This run uses the IHP SG13G2 PDK with a modified .lib file. The gates' delay, capacitance and power values were changed, so the results differ from those of the original IHP SG13G2. The other PDK files (.lef, .gds, wire RC) are unchanged.

<file path="config.mk">
export PLATFORM = ihp-sg13g2
export DESIGN_NAME = calc_resp_merge
export DESIGN_NICKNAME = d
export VERILOG_FILES = /design/src/rtl/calc_resp_merge.sv
export SDC_FILE = /design/constraint.sdc
export NUM_CORES = 1
export LEC_CHECK = 0
export BUFFER_PORTS_ARGS = -buffer_cell sg13g2_buf_4
export CORE_MARGIN = 20
export CORE_UTILIZATION = 63
export CTS_BUF_LIST = sg13g2_buf_2 sg13g2_buf_4 sg13g2_buf_8
export CTS_CLUSTER_DIAMETER = 50
export CTS_CLUSTER_SIZE = 4
export DETAILED_ROUTE_END_ITERATION = 12
export GPL_TIMING_DRIVEN = 0
export LIB_FILES = /design/modified/sg13g2_stdcell_typ_1p20V_25C.lib
export PLACE_DENSITY = 0.86
export SLEW_MARGIN = 20
export SYNTH_ARGS = -nofsm -noshare
export SYNTH_HDL_FRONTEND = slang
export SYNTH_SLANG_ARGS = --single-unit
</file>
<file path="constraint.sdc">
create_clock -name PClk -period 2.14 [get_ports PClk]
set_clock_uncertainty 0.05 [all_clocks]
set_input_delay 0.214 -clock PClk [delete_from_list [all_inputs] [get_ports PClk]]
set_output_delay 0.214 -clock PClk [all_outputs]
set_load 0.005 [all_outputs]
</file>
<file path="src/rtl/calc_resp_merge.sv">
// Merges the four calculator DUT response ports into one valid/ready stream through per-port
// FIFOs and a round-robin arbiter. Define CALC_RESP_MERGE_STATS_EN to build the resp_cnt counters.
module calc_resp_merge #(
    parameter int unsigned CALC_DATA_WIDTH = 32,
    parameter int unsigned FIFO_DEPTH      = 4
) (
    input  logic                       PClk,
    input  logic                       Rst,
    input  logic [1:0]                 out_resp1,
    input  logic [1:0]                 out_resp2,
    input  logic [1:0]                 out_resp3,
    input  logic [1:0]                 out_resp4,
    input  logic [CALC_DATA_WIDTH-1:0] out_data1,
    input  logic [CALC_DATA_WIDTH-1:0] out_data2,
    input  logic [CALC_DATA_WIDTH-1:0] out_data3,
    input  logic [CALC_DATA_WIDTH-1:0] out_data4,
    input  logic [1:0]                 out_tag1,
    input  logic [1:0]                 out_tag2,
    input  logic [1:0]                 out_tag3,
    input  logic [1:0]                 out_tag4,
    output logic                       m_valid,
    input  logic                       m_ready,
    output logic [1:0]                 m_port,
    output logic [1:0]                 m_resp,
    output logic [CALC_DATA_WIDTH-1:0] m_data,
    output logic [1:0]                 m_tag,
    output logic [3:0]                 drop_err,
    output logic [63:0]                resp_cnt
);

    localparam int unsigned AW = $clog2(FIFO_DEPTH);
    localparam int unsigned EW = CALC_DATA_WIDTH + 4;

    // FIFO entry layout: {resp, data, tag}
    logic [1:0]    in_resp  [4];
    logic [EW-1:0] in_entry [4];

    assign in_resp[0]  = out_resp1;
    assign in_resp[1]  = out_resp2;
    assign in_resp[2]  = out_resp3;
    assign in_resp[3]  = out_resp4;
    assign in_entry[0] = {out_resp1, out_data1, out_tag1};
    assign in_entry[1] = {out_resp2, out_data2, out_tag2};
    assign in_entry[2] = {out_resp3, out_data3, out_tag3};
    assign in_entry[3] = {out_resp4, out_data4, out_tag4};

    logic [EW-1:0] mem_q    [4][FIFO_DEPTH];
    logic [AW:0]   wr_ptr_q [4];
    logic [AW:0]   rd_ptr_q [4];
    logic [EW-1:0] head     [4];
    logic [3:0]    empty;
    logic [3:0]    full;
    logic [3:0]    push_ok;
    logic [3:0]    drop;
    logic [3:0]    pop;

    logic                       m_valid_q;
    logic [1:0]                 m_port_q;
    logic [1:0]                 m_resp_q;
    logic [CALC_DATA_WIDTH-1:0] m_data_q;
    logic [1:0]                 m_tag_q;
    logic [3:0]                 drop_err_q;
    logic [1:0]                 rr_ptr_q;

    logic       load;
    logic       found;
    logic [1:0] gnt_port;

    assign load = !m_valid_q || m_ready;

    // Full when the pointers differ only in their wrap bit.
    always_comb begin
        for (int p = 0; p < 4; p++) begin
            empty[p] = (wr_ptr_q[p] == rd_ptr_q[p]);
            full[p]  = (wr_ptr_q[p][AW] != rd_ptr_q[p][AW]) &&
                       (wr_ptr_q[p][AW-1:0] == rd_ptr_q[p][AW-1:0]);
            head[p]  = mem_q[p][rd_ptr_q[p][AW-1:0]];
        end
    end

    always_comb begin
        logic [1:0] idx;
        found    = 1'b0;
        gnt_port = rr_ptr_q;
        idx      = rr_ptr_q;
        for (int i = 0; i < 4; i++) begin
            idx = rr_ptr_q + 2'(i);
            if (!found && !empty[idx]) begin
                found    = 1'b1;
                gnt_port = idx;
            end
        end
        pop = (load && found) ? (4'b0001 << gnt_port) : 4'b0000;
    end

    // A pop in the same cycle frees the slot, so a full FIFO can still accept.
    always_comb begin
        for (int p = 0; p < 4; p++) begin
            push_ok[p] = (in_resp[p] != 2'b00) && (!full[p] || pop[p]);
            drop[p]    = (in_resp[p] != 2'b00) && full[p] && !pop[p];
        end
    end

    always_ff @(posedge PClk) begin
        for (int p = 0; p < 4; p++) begin
            if (push_ok[p]) begin
                mem_q[p][wr_ptr_q[p][AW-1:0]] <= in_entry[p];
            end
        end
    end

    always_ff @(posedge PClk or posedge Rst) begin
        if (Rst) begin
            for (int p = 0; p < 4; p++) begin
                wr_ptr_q[p] <= '0;
                rd_ptr_q[p] <= '0;
            end
            drop_err_q <= 4'b0000;
        end else begin
            for (int p = 0; p < 4; p++) begin
                if (push_ok[p]) wr_ptr_q[p] <= wr_ptr_q[p] + 1'b1;
                if (pop[p])     rd_ptr_q[p] <= rd_ptr_q[p] + 1'b1;
            end
            drop_err_q <= drop_err_q | drop;
        end
    end

    always_ff @(posedge PClk or posedge Rst) begin
        if (Rst) begin
            m_valid_q <= 1'b0;
            m_port_q  <= 2'b00;
            m_resp_q  <= 2'b00;
            m_data_q  <= '0;
            m_tag_q   <= 2'b00;
            rr_ptr_q  <= 2'b00;
        end else if (load) begin
            m_valid_q <= found;
            if (found) begin
                m_port_q                       <= gnt_port;
                {m_resp_q, m_data_q, m_tag_q} <= head[gnt_port];
                rr_ptr_q                       <= gnt_port + 2'd1;
            end
        end
    end

    assign m_valid  = m_valid_q;
    assign m_port   = m_port_q;
    assign m_resp   = m_resp_q;
    assign m_data   = m_data_q;
    assign m_tag    = m_tag_q;
    assign drop_err = drop_err_q;

`ifdef CALC_RESP_MERGE_STATS_EN
    logic [15:0] cnt_q [4];

    always_ff @(posedge PClk or posedge Rst) begin
        if (Rst) begin
            for (int p = 0; p < 4; p++) cnt_q[p] <= 16'h0000;
        end else if (m_valid_q && m_ready && (cnt_q[m_port_q] != 16'hFFFF)) begin
            cnt_q[m_port_q] <= cnt_q[m_port_q] + 16'h0001;
        end
    end

    assign resp_cnt = {cnt_q[3], cnt_q[2], cnt_q[1], cnt_q[0]};
`else
    assign resp_cnt = 64'h0;
`endif

endmodule

</file>
<file path="ihp-sg13g2_excerpts/config.mk">
# From ihp-sg13g2/config.mk (excerpt)
# The design's config.mk overrides what is set with ?=.
export DONT_USE_CELLS += \
sg13g2_lgcp_1 \
sg13g2_sighold \
sg13g2_slgcp_1 \
sg13g2_dfrbp_2
export MIN_ROUTING_LAYER    ?= Metal2
export MAX_ROUTING_LAYER    ?= Metal5
</file>
<file path="ihp-sg13g2_excerpts/tech.lef">
# From ihp-sg13g2/lef/sg13g2_tech.lef (excerpt)
LAYER Metal2
  TYPE ROUTING ;
  DIRECTION VERTICAL ;
  PITCH 0.48 ;
  WIDTH 0.20 ;
END Metal2
LAYER Metal3
  TYPE ROUTING ;
  DIRECTION HORIZONTAL ;
  PITCH 0.42 ;
  WIDTH 0.20 ;
END Metal3
LAYER Metal4
  TYPE ROUTING ;
  DIRECTION VERTICAL ;
  PITCH 0.48 ;
  WIDTH 0.20 ;
END Metal4
LAYER Metal5
  TYPE ROUTING ;
  DIRECTION HORIZONTAL ;
  PITCH 0.42 ;
  WIDTH 0.20 ;
END Metal5
# From ihp-sg13g2/lef/sg13g2_stdcell.lef (excerpt)
SITE CoreSite
  CLASS CORE ;
  SIZE 0.48 BY 3.78 ;
END CoreSite
</file>
<file path="ihp-sg13g2_excerpts/setRC.tcl">
# From ihp-sg13g2/setRC.tcl (excerpt)
# kohm/um and pF/um, for estimates until the routed wires are extracted.
set_layer_rc -layer Metal2 -resistance 2.53519E-03 -capacitance 1.69121E-04
set_layer_rc -layer Metal3 -resistance 1.54329E-03 -capacitance 1.82832E-04
set_layer_rc -layer Metal4 -resistance 6.31424E-04 -capacitance 1.66454E-04
set_layer_rc -layer Metal5 -resistance 6.84051E-04 -capacitance 8.57431E-05
set_wire_rc -signal -resistance 2.07259E-03 -capacitance 1.73072E-04
set_wire_rc -clock -resistance 2.48603E-03 -capacitance 1.44812E-04
</file>
<file path="ihp-sg13g2_excerpts/modified/cells.lib">
/* modified .lib: these are not the original PDK's values */
/* Excerpt of the modified library that the flow read. Cells: for some kinds of gate, the type with
   the most instances after synthesis of run 1. It also covers part of the worst setup path after
   synthesis of run 1. Some of that path's arcs have their delay table, with only the index points
   near the path's slews and loads. Of an arc's conditions, only those that set its delay on the
   path are kept. The other tables are samples, cut to their first index points. Other cells,
   attributes and tables are omitted. */
/* /design/modified/sg13g2_stdcell_typ_1p20V_25C.lib (modified) */
library (sg13g2_stdcell_typ_1p20V_25C) {
  delay_model : table_lookup;
  capacitive_load_unit (1,pf);
  leakage_power_unit : "1pW";
  time_unit : "1ns";
  voltage_unit : "1V";
  input_threshold_pct_fall : 50;
  input_threshold_pct_rise : 50;
  nom_voltage : 1.2;
  output_threshold_pct_fall : 50;
  output_threshold_pct_rise : 50;
  slew_lower_threshold_pct_fall : 20;
  slew_lower_threshold_pct_rise : 20;
  slew_upper_threshold_pct_fall : 80;
  slew_upper_threshold_pct_rise : 80;
  power_lut_template (POWER_7x7ds1) {
    variable_1 : input_transition_time;
    variable_2 : total_output_net_capacitance;
  }
  lu_table_template (TIMING_DELAY_7x7ds1) {
    variable_1 : input_net_transition;
    variable_2 : total_output_net_capacitance;
  }
  power_lut_template (passive_POWER_7x1ds1) {
    variable_1 : input_transition_time;
  }
  cell (sg13g2_a21o_1) {
    area : 12.7008;
    cell_leakage_power : 115.556;
    pin (X) {
      direction : "output";
      function : "((A1*A2)+B1)";
    }
    pin (A1) {
      direction : "input";
      capacitance : 0.002473;
    }
    pin (A2) {
      direction : "input";
      capacitance : 0.00255468;
    }
    pin (B1) {
      direction : "input";
      capacitance : 0.00239478;
    }
  }
  cell (sg13g2_a21oi_2) {
    area : 14.5152;
    pin (Y) {
      direction : "output";
      function : "!((A1*A2)+B1)";
      timing () {
        related_pin : "A1";
        timing_sense : negative_unate;
        timing_type : combinational;
        cell_rise (TIMING_DELAY_7x7ds1) {
          index_1 ("0.0186, 0.0966");
          index_2 ("0.001, 0.0468");
          values ( \
            "0.0221984, 0.0928304", \
            "0.0349949, 0.109664" \
          );
        }
      }
    }
    pin (A1) {
      direction : "input";
      capacitance : 0.00528987;
    }
    pin (A2) {
      direction : "input";
      capacitance : 0.00553305;
    }
    pin (B1) {
      direction : "input";
      capacitance : 0.0051325;
    }
  }
  cell (sg13g2_and2_1) {
    area : 9.072;
    cell_leakage_power : 86.6943;
    pin (X) {
      direction : "output";
      function : "(A*B)";
    }
    pin (A) {
      direction : "input";
      capacitance : 0.00216118;
    }
    pin (B) {
      direction : "input";
      capacitance : 0.0021557;
    }
  }
  cell (sg13g2_and2_2) {
    area : 10.8864;
    pin (X) {
      direction : "output";
      function : "(A*B)";
      timing () {
        related_pin : "A";
        timing_sense : positive_unate;
        timing_type : combinational;
        cell_rise (TIMING_DELAY_7x7ds1) {
          index_1 ("0.0186, 0.0966, 0.174");
          index_2 ("0.001, 0.0468");
          values ( \
            "0.0656646, 0.127926", \
            "0.0947536, 0.157688", \
            "0.115574, 0.180031" \
          );
        }
      }
    }
    pin (A) {
      direction : "input";
      capacitance : 0.00215784;
    }
    pin (B) {
      direction : "input";
      capacitance : 0.00217024;
    }
  }
  cell (sg13g2_buf_1) {
    area : 7.2576;
    cell_leakage_power : 81.6346;
    pin (X) {
      direction : "output";
      function : "A";
      internal_power () {
        related_pin : "A";
        rise_power (POWER_7x7ds1) {
          index_1 ("0.0186, 0.0966");
          index_2 ("0.001, 0.0234, 0.039");
          values ( \
            "0.0110288, 0.0118201, 0.0117998", \
            "0.0105051, 0.0111537, 0.0113019" \
          );
        }
      }
    }
    pin (A) {
      direction : "input";
      capacitance : 0.00219549;
    }
  }
  cell (sg13g2_buf_8) {
    area : 23.5872;
    pin (X) {
      direction : "output";
      function : "A";
      timing () {
        related_pin : "A";
        timing_sense : positive_unate;
        timing_type : combinational;
        cell_rise (TIMING_DELAY_7x7ds1) {
          index_1 ("0.0186, 0.0966");
          index_2 ("0.001, 0.1872, 0.312");
          values ( \
            "0.0469311, 0.108117, 0.144966", \
            "0.0786899, 0.140864, 0.177587" \
          );
        }
      }
    }
    pin (A) {
      direction : "input";
      capacitance : 0.00830881;
    }
  }
  cell (sg13g2_dfrbpq_1) {
    area : 48.9888;
    cell_leakage_power : 408.413;
    pin (Q) {
      direction : "output";
      function : "IQ";
      timing () {
        related_pin : "CLK";
        timing_sense : non_unate;
        timing_type : rising_edge;
        cell_rise (TIMING_DELAY_7x7ds1) {
          index_1 ("0.0186, 0.0966");
          index_2 ("0.001, 0.0234");
          values ( \
            "0.126613, 0.17946", \
            "0.157045, 0.210359" \
          );
        }
      }
    }
    pin (CLK) {
      direction : "input";
      capacitance : 0.00238192;
      internal_power () {
        rise_power (passive_POWER_7x1ds1) {
          index_1 ("0.0186, 0.0966");
          values ( \
            "0.0129248, 0.0124728" \
          );
        }
      }
    }
    pin (D) {
      direction : "input";
      capacitance : 0.00122087;
    }
    pin (RESET_B) {
      direction : "input";
      capacitance : 0.00437453;
    }
    ff (IQ,IQN) {
      clear : "RESET_B'";
      clocked_on : "CLK";
      next_state : "D";
    }
  }
  cell (sg13g2_inv_1) {
    area : 5.4432;
    cell_leakage_power : 44.1022;
    pin (Y) {
      direction : "output";
      function : "!(A)";
      timing () {
        related_pin : "A";
        timing_sense : negative_unate;
        timing_type : combinational;
        cell_rise (TIMING_DELAY_7x7ds1) {
          index_1 ("0.0186, 0.0966");
          index_2 ("0.001, 0.0234");
          values ( \
            "0.0121332, 0.0500892", \
            "0.0235017, 0.0751536" \
          );
        }
      }
    }
    pin (A) {
      direction : "input";
      capacitance : 0.00232263;
    }
  }
  cell (sg13g2_mux2_1) {
    area : 18.144;
    cell_leakage_power : 231.559;
    pin (X) {
      direction : "output";
      function : "(!S*A0)+(S*A1)";
      timing () {
        related_pin : "S";
        timing_sense : negative_unate;
        timing_type : combinational;
        when : "(A0 * !A1)";
        cell_fall (TIMING_DELAY_7x7ds1) {
          index_1 ("0.0186, 0.0966");
          index_2 ("0.001, 0.0234");
          values ( \
            "0.0956388, 0.141232", \
            "0.118674, 0.164218" \
          );
        }
      }
      internal_power () {
        related_pin : "S";
        rise_power (POWER_7x7ds1) {
          index_1 ("0.0186, 0.0966");
          index_2 ("0.001, 0.0234, 0.039");
          values ( \
            "0.0111644, 0.0116326, 0.0116664", \
            "0.0110521, 0.0114965, 0.0115683" \
          );
        }
      }
    }
    pin (A0) {
      direction : "input";
      capacitance : 0.00208541;
    }
    pin (A1) {
      direction : "input";
      capacitance : 0.00216346;
    }
    pin (S) {
      direction : "input";
      capacitance : 0.00378773;
    }
  }
  cell (sg13g2_nand3_1) {
    area : 9.072;
    cell_leakage_power : 46.2079;
    pin (Y) {
      direction : "output";
      function : "!(A*B*C)";
    }
    pin (A) {
      direction : "input";
      capacitance : 0.00239021;
    }
    pin (B) {
      direction : "input";
      capacitance : 0.00249788;
    }
    pin (C) {
      direction : "input";
      capacitance : 0.00247271;
    }
  }
  cell (sg13g2_nand4_1) {
    area : 10.8864;
    pin (Y) {
      direction : "output";
      function : "!(A*B*C*D)";
      timing () {
        related_pin : "B";
        timing_sense : negative_unate;
        timing_type : combinational;
        cell_rise (TIMING_DELAY_7x7ds1) {
          index_1 ("0.0186, 0.0966");
          index_2 ("0.001, 0.0234, 0.039");
          values ( \
            "0.0196833, 0.0596337, 0.0869242", \
            "0.0377288, 0.0870484, 0.115017" \
          );
        }
      }
    }
    pin (A) {
      direction : "input";
      capacitance : 0.00238295;
    }
    pin (B) {
      direction : "input";
      capacitance : 0.00249858;
    }
    pin (C) {
      direction : "input";
      capacitance : 0.00251413;
    }
    pin (D) {
      direction : "input";
      capacitance : 0.00248945;
    }
  }
  cell (sg13g2_nor2_1) {
    area : 7.2576;
    cell_leakage_power : 59.7049;
    pin (Y) {
      direction : "output";
      function : "!(A+B)";
    }
    pin (A) {
      direction : "input";
      capacitance : 0.00243254;
    }
    pin (B) {
      direction : "input";
      capacitance : 0.00233525;
    }
  }
  cell (sg13g2_nor3_2) {
    area : 16.3296;
    pin (Y) {
      direction : "output";
      function : "!(A+B+C)";
      timing () {
        related_pin : "B";
        timing_sense : negative_unate;
        timing_type : combinational;
        cell_fall (TIMING_DELAY_7x7ds1) {
          index_1 ("0.0966, 0.174");
          index_2 ("0.001, 0.0468");
          values ( \
            "0.0461209, 0.109541", \
            "0.059244, 0.140676" \
          );
        }
      }
    }
    pin (A) {
      direction : "input";
      capacitance : 0.00460775;
    }
    pin (B) {
      direction : "input";
      capacitance : 0.00460144;
    }
    pin (C) {
      direction : "input";
      capacitance : 0.00445748;
    }
  }
  cell (sg13g2_o21ai_1) {
    area : 9.072;
    cell_leakage_power : 74.7176;
    pin (Y) {
      direction : "output";
      function : "!((A1+A2)*B1)";
      timing () {
        related_pin : "A1";
        timing_sense : negative_unate;
        timing_type : combinational;
        cell_rise (TIMING_DELAY_7x7ds1) {
          index_1 ("0.0186, 0.0966");
          index_2 ("0.001, 0.0234");
          values ( \
            "0.0521364, 0.174429", \
            "0.0743717, 0.199705" \
          );
        }
      }
    }
    pin (A1) {
      direction : "input";
      capacitance : 0.00313554;
    }
    pin (A2) {
      direction : "input";
      capacitance : 0.00310676;
    }
    pin (B1) {
      direction : "input";
      capacitance : 0.00298496;
    }
  }
  cell (sg13g2_or3_1) {
    area : 12.7008;
    cell_leakage_power : 114.608;
    pin (X) {
      direction : "output";
      function : "(A+B+C)";
      timing () {
        related_pin : "A";
        timing_sense : positive_unate;
        timing_type : combinational;
        cell_rise (TIMING_DELAY_7x7ds1) {
          index_1 ("0.0186, 0.0966");
          index_2 ("0.001, 0.0234, 0.039");
          values ( \
            "0.0426072, 0.08725, 0.116099", \
            "0.0695917, 0.114495, 0.143317" \
          );
        }
      }
    }
    pin (A) {
      direction : "input";
      capacitance : 0.00236075;
    }
    pin (B) {
      direction : "input";
      capacitance : 0.00230014;
    }
    pin (C) {
      direction : "input";
      capacitance : 0.0021868;
    }
  }
  cell (sg13g2_tiehi) {
    area : 7.2576;
    cell_leakage_power : 61.5501;
    pin (L_HI) {
      direction : "output";
      function : "1";
    }
  }
  cell (sg13g2_xor2_1) {
    area : 14.5152;
    cell_leakage_power : 101.649;
    pin (X) {
      direction : "output";
      function : "(A^B)";
      timing () {
        related_pin : "B";
        timing_sense : positive_unate;
        timing_type : combinational;
        when : "!A";
        cell_rise (TIMING_DELAY_7x7ds1) {
          index_1 ("0.0186, 0.0966, 0.174");
          index_2 ("0.001, 0.0234, 0.039");
          values ( \
            "0.0538983, 0.14641, 0.210396", \
            "0.0764467, 0.170522, 0.23505", \
            "0.091777, 0.185907, 0.250428" \
          );
        }
      }
    }
    pin (A) {
      direction : "input";
      capacitance : 0.00551546;
    }
    pin (B) {
      direction : "input";
      capacitance : 0.00493019;
    }
  }
}
</file>
Results with the modified .lib:
Cells and area after synthesis of run 1, for the excerpt's cell types
cells by type
  library cell      number  area of all instances (µm²)
  dfrbpq_1          645     31,597.8
  mux2_1            561     10,178.8
  buf_1             137     994.3
  o21ai_1           64      580.6
  inv_1             55      299.4
  buf_8             51      1,202.9
  nand3_1           49      444.5
  a21o_1            43      546.1
  xor2_1            20      290.3
  nor2_1            19      137.9
  and2_1            12      108.9
  nor3_2            11      179.6
  nand4_1           7       76.2
  a21oi_2           6       87.1
  or3_1             4       50.8
  and2_2            1       10.9
  tiehi             1       7.3
  other types (17)  380     8,938.0
  all cells         2,066   55,731.3

Slew, load and delay along the worst setup path after synthesis of run 1
No wires, ideal clock.

start of the path
  path kind = flip-flop to flip-flop
  launch clock arrival = 0.0000 ns

arcs
  library cell  arc       transitions   input transition (ns)  load (pF)  arc delay (ns)
  dfrbpq_1      CLK -> Q  rise -> rise  0.0000                 0.0168     0.1566
  buf_16        A -> X    rise -> rise  0.0631                 0.0246     0.0690
  xor2_1        B -> X    rise -> rise  0.0186                 0.0141     0.1081
  nor3_2        B -> Y    rise -> fall  0.1033                 0.0082     0.0574
  buf_8         A -> X    fall -> fall  0.0406                 0.0228     0.0682
  nand4_1       B -> Y    fall -> rise  0.0209                 0.0026     0.0231
  buf_2         A -> X    rise -> rise  0.0232                 0.0065     0.0560
  and2_2        A -> X    rise -> rise  0.0216                 0.0084     0.0769
  buf_8         A -> X    rise -> rise  0.0293                 0.0143     0.0557
  nand3_1       A -> Y    rise -> fall  0.0179                 0.0109     0.0656
  buf_8         A -> X    fall -> fall  0.0726                 0.0371     0.0854
  a21oi_2       A1 -> Y   fall -> rise  0.0261                 0.0168     0.0480
  buf_16        A -> X    rise -> rise  0.0517                 0.0657     0.0713
  buf_16        A -> X    rise -> rise  0.0265                 0.0382     0.0564
  mux2_1        S -> X    rise -> fall  0.0200                 0.0012     0.0965

at the end point
  data arrival time = 1.0942 ns
  data required time = 1.9944 ns
  slack = 0.9002 ns

Results with the modified .lib:
==> summary.md, run 1 <==
| Metric | Value |
|---|---|
| Status | finished with violations |
| Failing checks | max-fanout violations |
| Clock transition at path regs | 0.02 ns |
| Largest net degree at the start of global routing | 17 |
| P_leak | 1.50 uW |
| # fillers | 2624 |
| Final worst setup slack | about 0.11 ns |
| Max-fanout violation count | 1 |
| Psw | roughly 15000 uW |
| Hold path cells | 4 |
| CTS root buf | buf_8 |
| CP Launch Type | flip-flop |
| Fin crit period | a little over 2 ns |
| Vias in the first global route | 22363 |
| WL Metal2 | 64.8 mm |
| Row count | 77 |
| Detailed router's first-iteration violation count | 1609 |
| Share of cells above drive strength 1 | ~16% |
| Req. time, crit path | 2.34 ns |
| Fmax | 0.492 GHz |
| N_diodes | 0 |
| Post-synthesis cell count | 2066 |
| Max-slew violations | 0 |
| Pwr per Cell Area | ~1100 nW/um2 |
| First-pass GRT wire length | 185 mm |
| DR vias/cell | 6.21 |
| Clock power frac | 23.4% |
| Via count | 21041 |
| Routed Antenna Nets | 0 |
| R2R setup slack | between 0.1 and 0.15 ns |
| GRT Util Overall | 14.6% |
| Core region area | 86500 um2 |
| Routed wl Metal4 | a little under 10 mm |
| P_int | 60800 uW |
| Max Used Layer | Metal5 |
| WL/cell | 38.0 um |
| Num Clock Sinks | 645 |
| Post-synthesis sequential area ratio | 56.7% |
| Yosys synthesis warning count | 1 |
| Initial core utilization | between 60% and 70% |
| Critical path type | reg2reg |
| Post-Synthesis Cell Area | 55700 um2 |
| Pre-CTS setup slack | about 0.041 ns |
| Setup_tns | 0 ns |
| Io pins | 254 |
| Worst Reg-to-Reg Cells | 19 |
| Die height | between 300 and 400 um |
| Hpwl dp | 95.5 mm |
| Seq pwr share | 41.4% |
| Peak supply drop | approximately 30 mV |
| Initial antenna violation count | 0 |
| Post-route DRC | 0 |
| Number of CTS-inserted buffers | 211 |
| Max_cap viols | 0 |
| Worst hold start | out_resp4[1] |
| TritonCTS clock tree | built |
| Drt first pass iters | 5 |
| Grt total ovfl | 0 |
| RR Startpoint | wr_ptr_q[6] |
| Routed WL | 129 mm |
| RSZ-0062 raised after global routing | no |
| Yosys cell types | 34 |
| Worst-Skew Late Latency | roughly 0.36 ns |
| Rel. slew slack | between 80 and 90% |
| Synthesized flop and latch total | 645 |
| CP Data Arrival Time | roughly 2.2 ns |
| Hold Crit Endpoint | mem_q[3][107] |
| Period Utilization, post-route | 94.9% |
| Top FF cell, synth | dfrbpq_1 |
| Net count, final | 3531 |
| Global placement routability congestion | 0.518 |
| Die Wd | 337 um |
| Final hold vios | 0 |
| Avg Inst Size Synth | approximately 27 um2 |
| Net Sw Frac | approximately a fifth |
| Comb pwr share | 35.2% |
| CTS Buffer Depth | 4 |
| FF-to-FF End | mem_q[3][103] |
| Port-buffer cells | 181 |
| Die area | between 100000 and 150000 um2 |
| Critical path capture point type | flip-flop |
| Min-delay worst type | in2reg |
| Tap Count | 0 |
| Final setup fails | 0 |
| Worst Path Max Fanout | 8 |
| Least-Margin Pin Slew | 0.372 ns |
| Metal3 wire len | 53.7 mm |
| Area added between synthesis and finish | 28.2% |
| H-tree depth | 5 |
area by class of cell:
type,count,area [um2],share of cell area (%)
timing repair buffer,467,6030,8.44
buffer,245,3680,5.15
clock buffer,214,5030,7.05
sequential,645,31600,44.2
tie,640,4640,6.50
multi-input combinational,1119,20100,28.2
clock inverter,1,7.26,0.0102
inverter,55,299,0.419
worst max-delay path, cell delays in order, from the launching register on:
cell	delay (ns)
dfrbpq_1	0.15
buf_8	0.06
buf_1	0.12
xor2_1	0.10
buf_2	0.09
nor3_2	0.04
buf_8	0.07
buf_1	0.11
nand4_1	0.04
buf_2	0.07
and2_2	0.08
buf_8	0.07
nand3_1	0.11
buf_8	0.10
buf_1	0.13
a21oi_2	0.07
buf_16	0.08
buf_16	0.06
buf_1	0.19
mux2_1	0.15
synthesized netlist by cell type, types with 21 or more instances:
library cell,count,share of area (%)
dfrbpq_1,645,57
mux2_1,561,18
mux4_1,144,9.8
buf_1,137,1.8
o21ai_1,64,1.0
inv_1,55,0.54
buf_8,51,2.2
nand3_1,49,0.80
a21o_1,43,0.98
a22oi_1,42,0.82
a221oi_1,36,0.94
nand2_1,34,0.44
buf_16,25,2.0
buf_2,21,0.34
registers in the layout, indices dropped and copies added, names as in the netlist:
name and count:
drop_err 4, m_valid 1, m_port 2, m_tag 2, rr_ptr_q 2, wr_ptr_q 12
m_data 32, rd_ptr_q 12, m_resp 2, mem_q 576
power by group through the flow:
stage	Combinational [uW]	Sequential, uW	Clock, uW
5_1_grt	27900	31800	18200
3_5_place_dp	25700	31400	0
4_1_cts	26300	31300	17600
3_3_place_gp	24300	31000	0
2_1_floorplan	19100	30400	0
6_report	26700	31400	17700
layer usage:
layer   GRT usage [%]  vias to the layer above
Metal1              -                    10234
Metal3           21.8                      825
Metal4           2.47                        5
Metal2           35.6                     9977
Metal5              0                        -
logic make-up after synthesis:
group,after synthesis,share of synthesized area [%]
AO/OA/AOI/OAI,209,4.23
XOR/XNOR,37,0.964
buffers and inverters,300,7.14
flip-flops,645,56.7
multiplexers,705,28.1
other,2,0.0260
AND/OR/NAND/NOR,168,2.84
how the worst max path moves through the flow:
stage | slack [ns] | end | start | cells past startpoint
finish | 0.11 | mem_q[3][103] | wr_ptr_q[6] | 19
global route | 0.007 | mem_q[3][101] | wr_ptr_q[6] | 19
CTS | 0.02 | mem_q[1][95] | wr_ptr_q[6] | 18
detailed placement | 0.04 | mem_q[1][64] | wr_ptr_q[6] | 18
global placement | 0.54 | m_data[3] | rd_ptr_q[9] | 6
floorplan | 0.90 | mem_q[1][100] | wr_ptr_q[7] | 14
cells in the final DEF (no fill, tap or decap), drive strengths merged:
| cell type | synthesis | routed |
|---|---|---|
| buf | 245 | 784 |
| dfrbpq | 645 | 645 |
| tiehi | 1 | 576 |
| mux2 | 561 | 561 |
| mux4 | 144 | 144 |
| dlygate4sd3 | 0 | 142 |
| o21ai | 64 | 64 |
| tielo | 1 | 64 |
| inv | 55 | 56 |
| nand3 | 49 | 49 |
| a21o | 43 | 43 |
| a22oi | 42 | 42 |
| a221oi | 36 | 36 |
| nand2 | 34 | 34 |
| a21oi | 24 | 24 |
| xor2 | 20 | 20 |
| nor2 | 19 | 19 |
| xnor2 | 17 | 17 |
| and2 | 13 | 13 |
| nor3 | 13 | 13 |
| nand4 | 7 | 7 |
| and3 | 7 | 7 |
| nor4 | 6 | 6 |
| nor2b | 6 | 6 |
| nand2b | 4 | 4 |
| or3 | 4 | 4 |
| or2 | 4 | 4 |
| nand3b | 2 | 2 |
stage by stage:
step	area (um2)	power [uW]	hold WS, ns	util, %	cells
3_3_place_gp	63000	55300	0.153	72.8	2885
2_1_floorplan	60400	49400	0.145	-	2704
4_1_cts	71400	75300	0.0102	82.5	3384
6_report	71400	75900	0.0560	82.6	3386
3_5_place_dp	64000	57100	0.158	74.0	3027
5_1_grt	71400	78000	0.00857	82.6	3386
what timing repair did:
item | CTS | global route
hold endpoints to repair | 569 | 0
hold buffers | 142 | 0
setup buffers | 0 | 2
endpoints found under the setup margin | 0 | 314
resized for setup | 0 | 18
Power figures use the tool's default switching activity.
==> inputs of run 2 (changes only) <==
--- a/config.mk
+++ b/config.mk
@@ -5,6 +5,7 @@
 export SDC_FILE = /design/constraint.sdc
 export NUM_CORES = 1
 export LEC_CHECK = 0
+export ABC_AREA = 1
 export BUFFER_PORTS_ARGS = -buffer_cell sg13g2_buf_4
 export CORE_MARGIN = 20
 export CORE_UTILIZATION = 63
@@ -14,7 +15,7 @@
 export DETAILED_ROUTE_END_ITERATION = 12
 export GPL_TIMING_DRIVEN = 0
 export LIB_FILES = /design/modified/sg13g2_stdcell_typ_1p20V_25C.lib
-export PLACE_DENSITY = 0.86
+export PLACE_DENSITY = 0.85
 export SLEW_MARGIN = 20
 export SYNTH_ARGS = -nofsm -noshare
 export SYNTH_HDL_FRONTEND = slang
Results with the modified .lib:
==> run 2 against run 1 <==
  * The run still ends with max-fanout violations unresolved
  * Largest power group unchanged
  * Die area rose by 12%
  * Critical path depth rose by 11
  * Critical endpoint is now mem_q[2][11]
  * Clock power rose by 4%
  * Core utilization fell by 0.46 points
  * Synthesized area rose by 13%
  * Setup slack got worse by 0.025 ns
  * Wire length rose by 40%
  * Design area rose by 13%
  * Hold slack improved by 0.098 ns
  * Global-route usage rose by 3.4 points
  * Non-clock buffer count rose by 308
  * Power rose by 5.0%
==> summary.md, run 2 <==
| Metric | Value |
|---|---|
| Row count | 82 (+6.5%) |
| Avg Inst Size Synth | 15.1 um2 (-44%) |
| Largest net degree at the start of global routing | 17 (unchanged) |
| Global placement routability congestion | 0.580 (+12%) |
| CP dominant cell by count | nand2_1 |
| Max Used Layer | Metal5 |
| Seq pwr share | 38.5% (-2.9 points) |
| Commonest non-fill, non-tap cells in the layout | nand2_1 (1401), nand3_1 (888), dfrbpq_1 (645) |
| Post-synthesis cell count | 4182 (+100%) |
| Commonest non-fill, non-tap cell in the layout | nand2_1 |
| Port-buffer cells | 181 (unchanged) |
| RR Startpoint | rd_ptr_q[9] |
| Number of CTS-inserted buffers | 214 (+1.4%) |
| WL/cell | 31.5 um (-17%) |
| Share of cells above drive strength 1 | 16.2% (+0.26 points) |
| Grt total ovfl | 0 (unchanged) |
| Final setup fails | 0 (unchanged) |
| Crit-path slowest cell | buf_1 |
| Num Clock Sinks | 645 (unchanged) |
| Hpwl dp | 136 mm (+42%) |
| Post-Synthesis Cell Area | 63000 um2 (+13%) |
| Post-synthesis sequential area ratio | 50.1% (-6.6 points) |
| Routed wl Metal4 | 18.2 mm (+83%) |
| Core region area | 97900 um2 (+13%) |
| Max reg flops | 576 (unchanged) |
| Initial antenna violation count | 0 (unchanged) |
| Worst hold start | mem_q[2][103] |
| CTS Buffer Depth | 4 (unchanged) |
| P_int | 58700 uW (-3.4%) |
| Max-fanout violation count | 1 (unchanged) |
| Combinational family with the most area after synthesis | simple AND/OR/NAND/NOR gates |
| Yosys cell types | 22 (-35%) |
| Placed cell area | 72500 um2 (+13%) |
| Top FF cell, synth | dfrbpq_1 |
| Simple-Gate Fraction of Synth Area | 36.6% (+34 points) |
| Routed WL | 179 mm (+40%) |
| Least-Margin Pin Slew | 0.318 ns (-0.0542 ns) |
| Comb pwr share | 38.3% (+3.1 points) |
| Die area | 127000 um2 (+12%) |
| Critical path capture point type | flip-flop |
| DR vias/cell | 5.99 (-3.6%) |
| CP Launch Type | flip-flop |
| Max-slew violations | 0 (unchanged) |
| Tap Count | 0 (unchanged) |
| Die Wd | 356 um (+5.6%) |
| Top-count cell post-synth | nand2_1 |
| Failing checks | max-fanout violations |
| Dominant cells by area after synthesis | dfrbpq_1 (50%), nand2_1 (16%), nand3_1 (13%) |
| Fin util | 82.1% (-0.46 points) |
| Drt first pass iters | 5 (unchanged) |
| Routed Antenna Nets | 0 (unchanged) |
| Fmax | 0.486 GHz (-1.2%) |
| Initial core utilization | 64.4% (about the same) |
| XOR/XNOR share of the synthesized area | 0.484% (-0.48 points) |
| Die height | 356 um (+5.6%) |
| CP Data Arrival Time | 2.27 ns (+0.03 ns) |
| Net count, final | 5818 (+65%) |
| Clock power frac | 23.1% (-0.3 points) |
| Post-route DRC | 0 (unchanged) |
| Yosys synthesis warning count | 1 (unchanged) |
| Peak supply drop | 68.6 mV (+130%) |
| Req. time, crit path | 2.36 ns (+0.02 ns) |
| Min-delay worst type | reg2reg |
| Rel. slew slack | 87.3% (+2.2 points) |
| P_leak | 1.45 uW (-3.3%) |
| Setup_tns | 0 ns (unchanged) |
| H-tree depth | 5 (unchanged) |
| Net Sw Frac | 26.3% (+6.3 points) |
| Pre-CTS setup slack | -0.509 ns (-0.550 ns) |
| R2R setup slack | 0.08 ns (-0.03 ns) |
| Metal3 wire len | 80.6 mm (+50%) |
| CTS root buf | buf_8 |
| Final worst setup slack | 0.0840 ns (-0.0253 ns) |
| Synthesized flop and latch total | 645 (unchanged) |
| Final hold vios | 0 (unchanged) |
| Psw | 20900 uW (+38%) |
| Period Utilization, post-route | 96.1% (+1.2 points) |
| Synth top area share | 50.1% (-6.6 points) |
| Critical Path Source | rd_ptr_q[9] |
| First-pass GRT wire length | 259 mm (+40%) |
| Io pins | 254 (unchanged) |
| Via count | 34070 (+62%) |
| Most instantiated cells after synthesis | nand2_1 (1401), nand3_1 (888), dfrbpq_1 (645) |
| Area added between synthesis and finish | 27.6% |
| Complex-gate fraction of the synthesized area | 2.91% (-1.3 points) |
| Worst-Skew Late Latency | 0.37 ns (about the same) |
| TritonCTS clock tree | built |
| Critical Path Max Stage Delay | 0.17 ns (-0.02 ns) |
| Status | finished with violations |
| Worst Path Max Fanout | 8 (unchanged) |
| GRT Util Overall | 18.0% (+3.4 points) |
| Mux share of post-synthesis cell area | 0% (-28 points) |
| WHS | 0.154 ns (+0.0980 ns) |
| Clock transition at path regs | 0.02 ns (about the same) |
| Final Cell Area | 80400 um2 (+13%) |
| Fin crit period | 2.06 ns (+0.0253 ns) |
| Pwr per Cell Area | 991 nW/um2 (-6.8%) |
| Critical path type | reg2reg |
| WL Metal2 | 78.6 mm (+21%) |
| Area leader, netlist | dfrbpq_1 |
| Vias in the first global route | 33141 (+48%) |
| N_diodes | 0 (unchanged) |
| Detailed router's first-iteration violation count | 2705 (+68%) |
| Max_cap viols | 0 (unchanged) |
==> run 2: path summary, 6_finish.rpt <==
path                            endpoint  cells past startpoint
min in group asynchronous        m_valid                      3
min reg2reg                mem_q[2][103]                      2
min                        mem_q[2][103]                      2
max                         mem_q[2][11]                     30
max reg2reg                 mem_q[2][11]                     30
max in group asynchronous    rd_ptr_q[4]                      6
==> run 2: power by group through the flow <==
stage	sequential, uW	combinational (uW)	clock (uW)
floorplan	29900	18400	0
global placement	30500	25700	0
detailed placement	30600	28900	0
CTS	30600	29500	18300
global route	31000	32400	18900
finish	30700	30500	18400
==> run 2: layer usage <==
layer | GRT usage, % | vias up
Metal5 | 0.465 | -
Metal2 | 41.1 | 15565
Metal3 | 29.2 | 2084
Metal1 | - | 16306
Metal4 | 2.42 | 115
==> run 2: metrics by stage <==
stage                     std cells  total power, uW
after floorplan                4820            48300
after global placement         5001            56100
after detailed placement       5309            59500
after CTS                      5685            78400
after global routing           5685            82200
final                          5685            79700
==> run 2: cell type report <==
cell class | instances | area, um2
flip-flops and latches | 645 | 31600
multi-input cells | 2998 | 25200
fillers | 3806 | 17500
repair buffers | 635 | 7480
plain buffers | 385 | 5350
clock buffers | 226 | 5230
tie cells | 640 | 4640
inverters | 152 | 862
clock inverters | 4 | 29.0
==> run 2: repair_timing <==
item,4_1_cts,5_1_grt
setup endpoints to repair,409,472
setup buffers,1,0
hold buffers,145,0
gates cloned,0,0
pin swaps,0,1
hold endpoints to repair,577,0
resized for setup,41,48
==> run 2: critical path: cells and delay by family (launching register included) <==
| kind | cells | cell delay, ns |
|---|---|---|
| AO/OA/AOI/OAI | 2 | 0.14 |
| buffers and inverters | 15 | 1.14 |
| AND/OR/NAND/NOR | 13 | 0.48 |
| flip-flops | 1 | 0.15 |
==> run 2: logic make-up (layout without fill, tap and decap cells) <==
kind of cell	Yosys count	in the layout
DFF	645	645
xor gates and xnor gates	21	21
and+or+nand+nor	2779	2779
other	2	640
buffers and inverters	537	1402
AOI/OAI and AO/OA	198	198
